--- src/rtl/tokens_pkg.sv ---
// ============================================================================
// Module      : tokens_pkg
// Description : Shared state encoding, parameter defaults and helpers for the
//               token injector.
// Revision    : 1.0 - initial release
// ============================================================================
`default_nettype none

package tokens_pkg;

  localparam int c_sync_stages_default = 2;
  localparam int c_to_w_default        = 8;

  typedef enum logic [2:0] {
    ST_IDLE  = 3'd0,
    ST_SETUP = 3'd1,
    ST_REQ   = 3'd2,
    ST_REL   = 3'd3,
    ST_FIN   = 3'd4,
    ST_ERROR = 3'd5
  } state_t;

  // Execute bit for token number idx; the pattern repeats every eight tokens.
  function automatic logic exb_bit(input logic [7:0] pat, input logic [2:0] idx);
    return pat[idx];
  endfunction

endpackage

`default_nettype wire

--- src/rtl/ack_sync.sv ---
// ============================================================================
// Module      : ack_sync
// Description : Multi-flop synchroniser for the asynchronous ACKIN input.
// Revision    : 1.0 - initial release
// ============================================================================
`default_nettype none

module ack_sync #(
  parameter int SYNC_STAGES = tokens_pkg::c_sync_stages_default
) (
  input  logic clk,
  input  logic resetn,
  input  logic ackin,
  output logic ack_synced
);

  logic [SYNC_STAGES-1:0] r_sync;

  always_ff @(posedge clk) begin
    if (!resetn) begin
      r_sync <= '0;
    end else begin
      r_sync <= {r_sync[SYNC_STAGES-2:0], ackin};
    end
  end

  assign ack_synced = r_sync[SYNC_STAGES-1];

endmodule

`default_nettype wire

--- src/rtl/token_injector.sv ---
// ============================================================================
// Module      : token_injector
// Description : Issues a burst of four-phase request/acknowledge handshakes
//               to a downstream ring, with per-token execute bit and timeout.
// Revision    : 1.0 - initial release
// ============================================================================
`default_nettype none

module token_injector #(
  parameter int SYNC_STAGES = tokens_pkg::c_sync_stages_default,
  parameter int TO_W        = tokens_pkg::c_to_w_default
) (
  input  logic       clk,
  input  logic       resetn,
  input  logic       start,
  input  logic [7:0] ntokens,
  input  logic [7:0] exbpat,
  output logic       sendout,
  output logic       exbout,
  input  logic       ackin,
  output logic       busy,
  output logic       done,
  output logic       err,
  output logic [7:0] tokcnt
);

  import tokens_pkg::*;

  localparam logic [TO_W-1:0] c_to_max  = '1;
  localparam logic [TO_W-1:0] c_to_one  = TO_W'(1);
  localparam logic [TO_W-1:0] c_to_last = c_to_max - c_to_one;

  state_t          r_state;
  logic            r_sendout;
  logic            r_exbout;
  logic            r_done;
  logic            r_err;
  logic [7:0]      r_tokcnt;
  logic [7:0]      r_ntok;
  logic [7:0]      r_pat;
  logic [TO_W-1:0] r_to;

  logic            w_ack;
  logic [7:0]      w_tokcnt_inc;

  ack_sync #(
    .SYNC_STAGES (SYNC_STAGES)
  ) u_ack_sync (
    .clk        (clk),
    .resetn     (resetn),
    .ackin      (ackin),
    .ack_synced (w_ack)
  );

  assign w_tokcnt_inc = r_tokcnt + 8'd1;

  always_ff @(posedge clk) begin
    if (!resetn) begin
      r_state   <= ST_IDLE;
      r_sendout <= 1'b0;
      r_exbout  <= 1'b0;
      r_done    <= 1'b0;
      r_err     <= 1'b0;
      r_tokcnt  <= 8'd0;
      r_ntok    <= 8'd0;
      r_pat     <= 8'd0;
      r_to      <= '0;
    end else begin
      r_done <= 1'b0;
      case (r_state)
        ST_IDLE: begin
          if (start) begin
            r_tokcnt <= 8'd0;
            r_ntok   <= ntokens;
            r_pat    <= exbpat;
            if (ntokens == 8'd0) begin
              r_state <= ST_FIN;
            end else begin
              // Execute bit is loaded on entry so it is valid for the whole SETUP cycle.
              r_exbout <= exb_bit(exbpat, 3'd0);
              r_state  <= ST_SETUP;
            end
          end
        end

        ST_SETUP: begin
          r_sendout <= 1'b1;
          r_to      <= '0;
          r_state   <= ST_REQ;
        end

        ST_REQ: begin
          if (w_ack) begin
            r_sendout <= 1'b0;
            r_to      <= '0;
            r_state   <= ST_REL;
          end else if (r_to == c_to_last) begin
            r_sendout <= 1'b0;
            r_err     <= 1'b1;
            r_to      <= c_to_max;
            r_state   <= ST_ERROR;
          end else begin
            r_to <= r_to + c_to_one;
          end
        end

        ST_REL: begin
          if (!w_ack) begin
            r_tokcnt <= w_tokcnt_inc;
            if (w_tokcnt_inc == r_ntok) begin
              r_state <= ST_FIN;
            end else begin
              r_exbout <= exb_bit(r_pat, w_tokcnt_inc[2:0]);
              r_state  <= ST_SETUP;
            end
          end else if (r_to == c_to_last) begin
            r_err   <= 1'b1;
            r_to    <= c_to_max;
            r_state <= ST_ERROR;
          end else begin
            r_to <= r_to + c_to_one;
          end
        end

        ST_FIN: begin
          r_done  <= 1'b1;
          r_state <= ST_IDLE;
        end

        ST_ERROR: begin
          r_sendout <= 1'b0;
          r_err     <= 1'b1;
        end

        default: begin
          r_sendout <= 1'b0;
          r_state   <= ST_IDLE;
        end
      endcase
    end
  end

  assign sendout = r_sendout;
  assign exbout  = r_exbout;
  assign done    = r_done;
  assign err     = r_err;
  assign tokcnt  = r_tokcnt;
  assign busy    = (r_state != ST_IDLE);

endmodule

`default_nettype wire

--- config.mk ---
export PLATFORM = ihp-sg13g2
export DESIGN_NAME = token_injector
export DESIGN_NICKNAME = d
export VERILOG_FILES = /design/src/rtl/tokens_pkg.sv /design/src/rtl/ack_sync.sv /design/src/rtl/token_injector.sv
export SDC_FILE = /design/constraint.sdc
export NUM_CORES = 1
export LEC_CHECK = 0
export BUFFER_PORTS_ARGS = -buffer_cell sg13g2_buf_2
export CORE_MARGIN = 20
export CORE_UTILIZATION = 55
export DETAILED_ROUTE_END_ITERATION = 10
export GPL_ROUTABILITY_DRIVEN = 0
export GPL_TIMING_DRIVEN = 0
export PLACE_DENSITY = 0.83
export RECOVER_POWER = 100
export SLEW_MARGIN = 20
export SYNTH_ARGS = -nofsm -noshare
export SYNTH_HDL_FRONTEND = slang
export SYNTH_SLANG_ARGS = --single-unit
--- constraint.sdc ---
create_clock -name clk -period 3.8 [get_ports clk]
set_input_delay 1.14 -clock clk [delete_from_list [all_inputs] [get_ports clk]]
set_output_delay 1.14 -clock clk [all_outputs]
set_load 0.01 [all_outputs]
==> results of run 1 <==
[kinds of logic after synthesis]
group	share of synthesized area, %
DFF	46.79
buffers and inverters	5.072
and+or+nand+nor	23.37
muxes	10.23
AOI/OAI and AO/OA	9.631
other	0.1691
xor gates and xnor gates	4.734
[where the power goes]
| group | internal, W | switching, W |
|---|---|---|
| Sequential | 0.000604 | 0.00000805 |
| Combinational | 0.0000428 | 0.0000427 |
| Clock | 0.0000924 | 0.000102 |
| Total | 0.000739 | 0.000152 |
[area by class of cell]
cell class	count	area [um^2]	share of cell area [%]
multi-input combinational	187	2059	40.68
sequential	41	2009	39.68
timing repair buffer	40	319.3	6.308
tie	41	297.6	5.878
buffer	13	159.7	3.154
clock buffer	9	130.6	2.581
inverter	9	48.99	0.9677
clock inverter	7	38.10	0.7527
[flip-flops by register name, indices dropped and copies added (netlist names)]
name and cells:
u_ack_sync.r_sync 2, done 1, tokcnt 8, exbout 1, r_to 8, r_ntok 8
err 1, r_pat 8, r_state 3, sendout 1
[critical path: stages (launching register included)]
cell,delay [ns]
sg13g2_dfrbpq_1,0.17
sg13g2_buf_2,0.08
sg13g2_buf_1,0.15
sg13g2_nor2_1,0.20
sg13g2_nand2b_1,0.16
sg13g2_buf_1,0.12
[cell usage after synthesis (7+ instances only)]
master,number,area (um^2)
sg13g2_a21oi_1,17,154.2
sg13g2_o21ai_1,11,99.79
sg13g2_and2_1,24,217.7
sg13g2_a22oi_1,7,75.94
sg13g2_dfrbpq_1,41,2009
sg13g2_mux2_1,20,362.9
sg13g2_xor2_1,8,116.1
sg13g2_nand2_1,13,94.35
sg13g2_nor2b_1,13,117.9
sg13g2_nor2_1,23,166.9
sg13g2_inv_1,9,48.99
[metal layers]
layer   wire length, um  global-route usage [%]
Metal2             4142                   18.34
Metal3             2985                   9.374
Metal4              289                  0.2317
Metal5                0                       0
[worst paths after layout]
kind / end / cells past startpoint / from
max: busy / 5 / r_state[0]$_SDFFE_PN0P_
max reg2reg: r_ntok[3]$_SDFFE_PN0P_ / 10 / r_state[0]$_SDFFE_PN0P_
min reg2reg: u_ack_sync.r_sync[1]$_SDFF_PN0_ / 1 / u_ack_sync.r_sync[0]$_SDFF_PN0_
min: u_ack_sync.r_sync[1]$_SDFF_PN0_ / 1 / u_ack_sync.r_sync[0]$_SDFF_PN0_
[per-stage QoR]
step                      utilization, %  instance area [um^2]  hold WS [ns]
after floorplan                        -                  4583        0.2490
after global placement             66.59                  4864        0.2517
after detailed placement           67.49                  4930        0.2569
after CTS                          69.80                  5098        0.2692
after global routing               69.30                  5062        0.2814
final                              69.30                  5062        0.2660
==> results list, run 1 <==
- Result of the run: finished clean
- Leak pwr: 160.4 nW
- Once routing completed, OpenROAD measured the worst setup slack at 1.557 ns.
- Setup violations remaining at the end of the flow were counted as 0.
- The setup check on the worst reg-to-reg path leaves a slack of 1.97 ns.
* Final setup TNS: 0 ns
- Violation count after the first detailed-routing iteration: 102
* Critical Path RT: 2.66 ns
- Clock tree skew after final layout: 0.003147 ns
- Counting the buffers created by CTS gives 9.
- Across the run, the number of max-cap violations was 0.
- For this run, the number of Yosys warnings is 1.
* FF+latch count, synth: 41
- Num ports: 33
- Worst ir drop on vdd: 1.639 mV
* Count of nets after finishing: 362
- Area Growth Syn to Fin: 17.92%
- Of all nets on the critical path, the largest fanout is 8.
- Vias: 1926
- The first global-routing pass estimated 12.07 mm of wire.
- Type of the tightest min-delay check: flip-flop to flip-flop
- The number of global-route vias before repair is 1933.
* Worst setup timing slack at the placement stage: 1.400 ns
- The number of gates resized after CTS was 0.
- Summing every instance area after synthesis gives 4293 um^2.
- Routed wire length: 7.417 mm
- Remaining DRCs: 0
* CTS Root Buffer Type: sg13g2_buf_4
* Max Transition Viols Final: 0
* Core Footprint: 7305 um^2
- The clock drives 41 sinks.
- In this run the tightest slew margin relative to its limit is 87.46%.
- DP Cell Count: 331
- Main flop type after synthesis: sg13g2_dfrbpq_1
- The finished layout holds 347 standard cells, fillers aside.
* Die Area: 16470 um^2
- Critical path type: flip-flop to primary output
- Clock slew at the register clock pins of the worst setup and hold paths: 0.04 ns
- Via-per-instance ratio: 5.550
* Number of port buffers: 31
- In this run the post-CTS setup repair buffer count came out at 0.
* Category of the worst setup path launch point: flip-flop
- Final critical-path share of the clock period: 59.03%
* Hold bufs inserted after CTS: 0
- TritonCTS built the clock tree.
* Slew at the pin closest to its max-slew limit: 0.3144 ns
- The max-fanout violation count came to 0.
- Total routing resource utilization after global routing: 6.699%
* Pin count of the biggest net entering global routing: 9
- For this run the aggregate overflow at the end of global routing stands at 0.
* Share of final-layout standard cells stronger than drive strength 1: 9.510%
- Clock latency of the later-clocked register in the worst-skew pair: 0.23 ns
* Pwr dens: 176.1 nW/um^2
- Before antenna repair, the detailed router went through 4 iterations.
* Fmax: 445.8 MHz
- Hpwl dp: 5.949 mm
* Data arrival time of the worst path: 1.10 ns
* Average wire length per cell after detail routing: 21.37 um
* Worst Setup End Kind: primary output
* Chip Width: 128.3 um
- Overall power consumption: 0.0008917 W
* Seq/Total Area, Yosys: 46.79%
- Die Y: 128.3 um
- Syn Area/Cell: 17.10 um^2
- Number of levels the H-tree was split into: 3
* Unrepaired setup endpoints after global routing: false
* Antenna violations before repair: 0
- Instance count of the mapped netlist: 251
- The layout has 378 filler cells.
- Number of standard-cell rows in the floorplan: 22
- During tapcell insertion the tool placed 0 well taps.
- Number of endpoints with negative hold slack in the final report: 0
- Min Tclk post-route: 2.243 ns
- In this run the remaining antenna-violating nets after routing total 0.
- Starting density of the core: 58.77%
- Ant diodes: 0
- The number of different library cells used by synthesis comes to 34.
- CTS max path bufs: 2
* Most frequent cells in the layout: sg13g2_dfrbpq_1 (41), sg13g2_tiehi (41), sg13g2_buf_1 (32)
(Power assumes the default switching activity.)
==> run 2: changes to the inputs <==
==> constraint.sdc (replaced) <==
create_clock -name clk -period 2.2 [get_ports clk]
set_input_delay 0.66 -clock clk [delete_from_list [all_inputs] [get_ports clk]]
set_output_delay 0.66 -clock clk [all_outputs]
set_load 0.01 [all_outputs]
==> run 2 against run 1 <==
  * Clock-buffer cell count stayed put
  * Flip-flop and latch count stayed put
  * Global-route usage stayed put
  * Critical path type is now flip-flop to flip-flop
==> results list, run 2 (synthesis results as in run 1) <==
- Result of the run: finished clean
- In this run the tightest slew margin relative to its limit is 87.05%.
- Area Growth Syn to Fin: 17.50%
* Largest driver fanout on the critical path: 8
* Worst Setup End Kind: flip-flop
- CTS max path bufs: 2
- The region available for standard cell placement spans 7305 um^2.
* Hold bufs inserted after CTS: 0
* Antenna violations before repair: 0
* Leak pwr: 161.3 nW
* Worst ir drop on vdd: 2.831 mV
- Critical Path RT: 2.31 ns
- Critical-path top delay cell: sg13g2_nor2_1
- The worst path needs 1.838 ns of the cycle, external delays included.
* Cell mode on critical path: sg13g2_buf_1
* Number of levels the H-tree was split into: 3
- Summing all placed instances gives a cell area of 4930 um^2.
* Remaining DRCs: 0
- Wire length of the first global-routing pass: 12.07 mm
- Static timing analysis puts the maximum clock frequency at 544.1 MHz.
- The pre-antenna-repair detailed-routing pass consisted of 4 iterations.
- 33 I/O pins were placed.
- Worst-case setup margin in the final layout: 0.3620 ns
* Final setup TNS: 0 ns
- Metal4 WL: 276 um
- Dividing the detail-routed wire length by the instance count gives 21.33 um.
- Metal2 Routed Length: 4.150 mm
- The worst setup path is launched from a flip-flop.
- The critical path is of the flip-flop to flip-flop type.
- Sequential cells burn 68.7% of the power.
- Ant diodes: 0
- Summed over all nets, the half-perimeter wirelength after detailed placement is 5.949 mm.
- Count of nets left with antenna violations after detail routing: 0
- Of the total power, the share spent switching nets is 16.94%.
* Vias in the first global route: 1933
- Design area: 5044 um^2
- The tree built by TritonCTS fans out to 41 sinks.
- In this run the power spent charging and discharging nets is 0.0002605 W.
- Num CTS Buffers: 9
- Worst setup timing slack at the placement stage: 0.2804 ns
- CTS Root Buffer Type: sg13g2_buf_4
* Fraction of power consumed by the clock network: 21.6%
- For this block, the routed nets add up to 7.401 mm of wire.
- The total count of hold-check failures in the final report is 0.
- In the routed layout, each cell is associated on average with a via count of 5.527.
- Global routing finished with a remaining overflow of 0.
- Final critical-path share of the clock period: 83.55%
* Die Area: 16470 um^2
* DP Cell Count: 331
- At the pin with the least slew margin, the transition time is 0.3247 ns.
- Setup repair after global routing left no endpoint under its margin.
- Post-CTS setup buffer count: 0
- Data arrival time of the worst path: 1.95 ns
- Logic pwr share: 9.6%
- Clock skew on the completed layout was measured at 0.002594 ns.
- Final instance count without filler cells: 347
- The number of max-slew violations in the final report is 0.
* Largest stage delay on the critical path: 0.20 ns
- Violation count after the first detailed-routing iteration: 94
- Total routing resource utilization after global routing: 6.699%
- Pin count of the biggest net entering global routing: 9
* Number of max-fanout violations in the final report: 0
- Total length of routed Metal3 wires: 2.966 mm
* Max Cap Viol: 0
- Core occupancy in the finished layout: 69.05%
- The floorplan step set the die width to 128.3 um.
- Gates resized during post-CTS repair numbered 0.
- Top layer reached by signal wires: Metal5
* Type of the tightest min-delay check: flip-flop to flip-flop
- At the later pin of the worst-skew pair, clock insertion delay measures 0.23 ns.
* Starting density of the core: 58.77%
- Across the placement rows, the number of tap cells is 0.
- Share of final-layout standard cells stronger than drive strength 1: 8.934%
* CTS tree: built
- At the end of the flow, the number of nets in the layout was 362.
* Total of endpoints with negative setup slack in the final report: 0
- Walking the worst path, the cells encountered are buf_1 > buf_1 > nor2_1 > nand3b_1 > buf_1 > buf_1 > buf_1 > buf_1 > mux2_1 > and2_1.
* Number of port buffers: 31
- Most frequent cells in the layout: sg13g2_dfrbpq_1 (41), sg13g2_tiehi (41), sg13g2_buf_1 (33)
- Pwr dens: 304.8 nW/um^2
* Clock slew at the register clock pins of the worst setup and hold paths: 0.04 ns
- Die Y: 128.3 um
- Across all layers, the routed design uses 1918 vias.
* Number of standard-cell rows in the floorplan: 22
- Internal power comes to 0.001277 W.
==> run 2: changes by cell type in the layout (fill, tap and decap cells not counted) <==
| cell | delta |
|---|---|
| sg13g2_nor4_2 | -1 |
| sg13g2_buf_1 | +1 |
| sg13g2_nor4_1 | +1 |
| sg13g2_buf_4 | -1 |
==> run 2: power by group through the flow <==
stage | clock network (W) | registers [W] | logic, W
2_1_floorplan | 0 | 0.00107 | 0.000108
3_3_place_gp | 0 | 0.00107 | 0.000140
3_5_place_dp | 0 | 0.00107 | 0.000150
4_1_cts | 0.000344 | 0.00106 | 0.000150
5_1_grt | 0.000376 | 0.00106 | 0.000164
6_report | 0.000332 | 0.00106 | 0.000148
==> run 2: routing by layer <==
metal	vias to the layer above	track usage [%]
Metal1	1053	-
Metal2	818	18.34
Metal3	44	9.374
Metal4	3	0.2317
Metal5	-	0
==> run 2: path summary, 6_finish.rpt <==
kind / from / to / slack (ns) / cells after the start
min reg2reg: u_ack_sync.r_sync[0]$_SDFF_PN0_ / u_ack_sync.r_sync[1]$_SDFF_PN0_ / 0.27 / 1
max: r_state[0]$_SDFFE_PN0P_ / r_ntok[3]$_SDFFE_PN0P_ / 0.36 / 10
max reg2reg: r_state[0]$_SDFFE_PN0P_ / r_ntok[3]$_SDFFE_PN0P_ / 0.36 / 10
min: u_ack_sync.r_sync[0]$_SDFF_PN0_ / u_ack_sync.r_sync[1]$_SDFF_PN0_ / 0.27 / 1
==> run 2: layout make-up <==
| class | count | area, um^2 |
|---|---|---|
| sequential | 41 | 2009 |
| timing repair buffer | 40 | 323.0 |
| inverter | 9 | 48.99 |
| clock inverter | 7 | 38.10 |
| buffer | 13 | 148.8 |
| fill | 381 | 2261 |
| tie | 41 | 297.6 |
| clock buffer | 9 | 130.6 |
| multi-input combinational | 187 | 2048 |
==> run 2: stage by stage <==
step                      hold WS (ns)  total power (W)
final                           0.2660         0.001538
after global routing            0.2814         0.001598
after CTS                       0.2692         0.001552
after detailed placement        0.2569         0.001220
after global placement          0.2517         0.001210
after floorplan                 0.2490         0.001175
==> run 2: worst max-delay path: cells and delay by family, from the launching register on <==
family / cells / cell delay, ns
buf+inv: 6 / 0.91
flops: 1 / 0.17
mux: 1 / 0.18
simple gates: 3 / 0.46
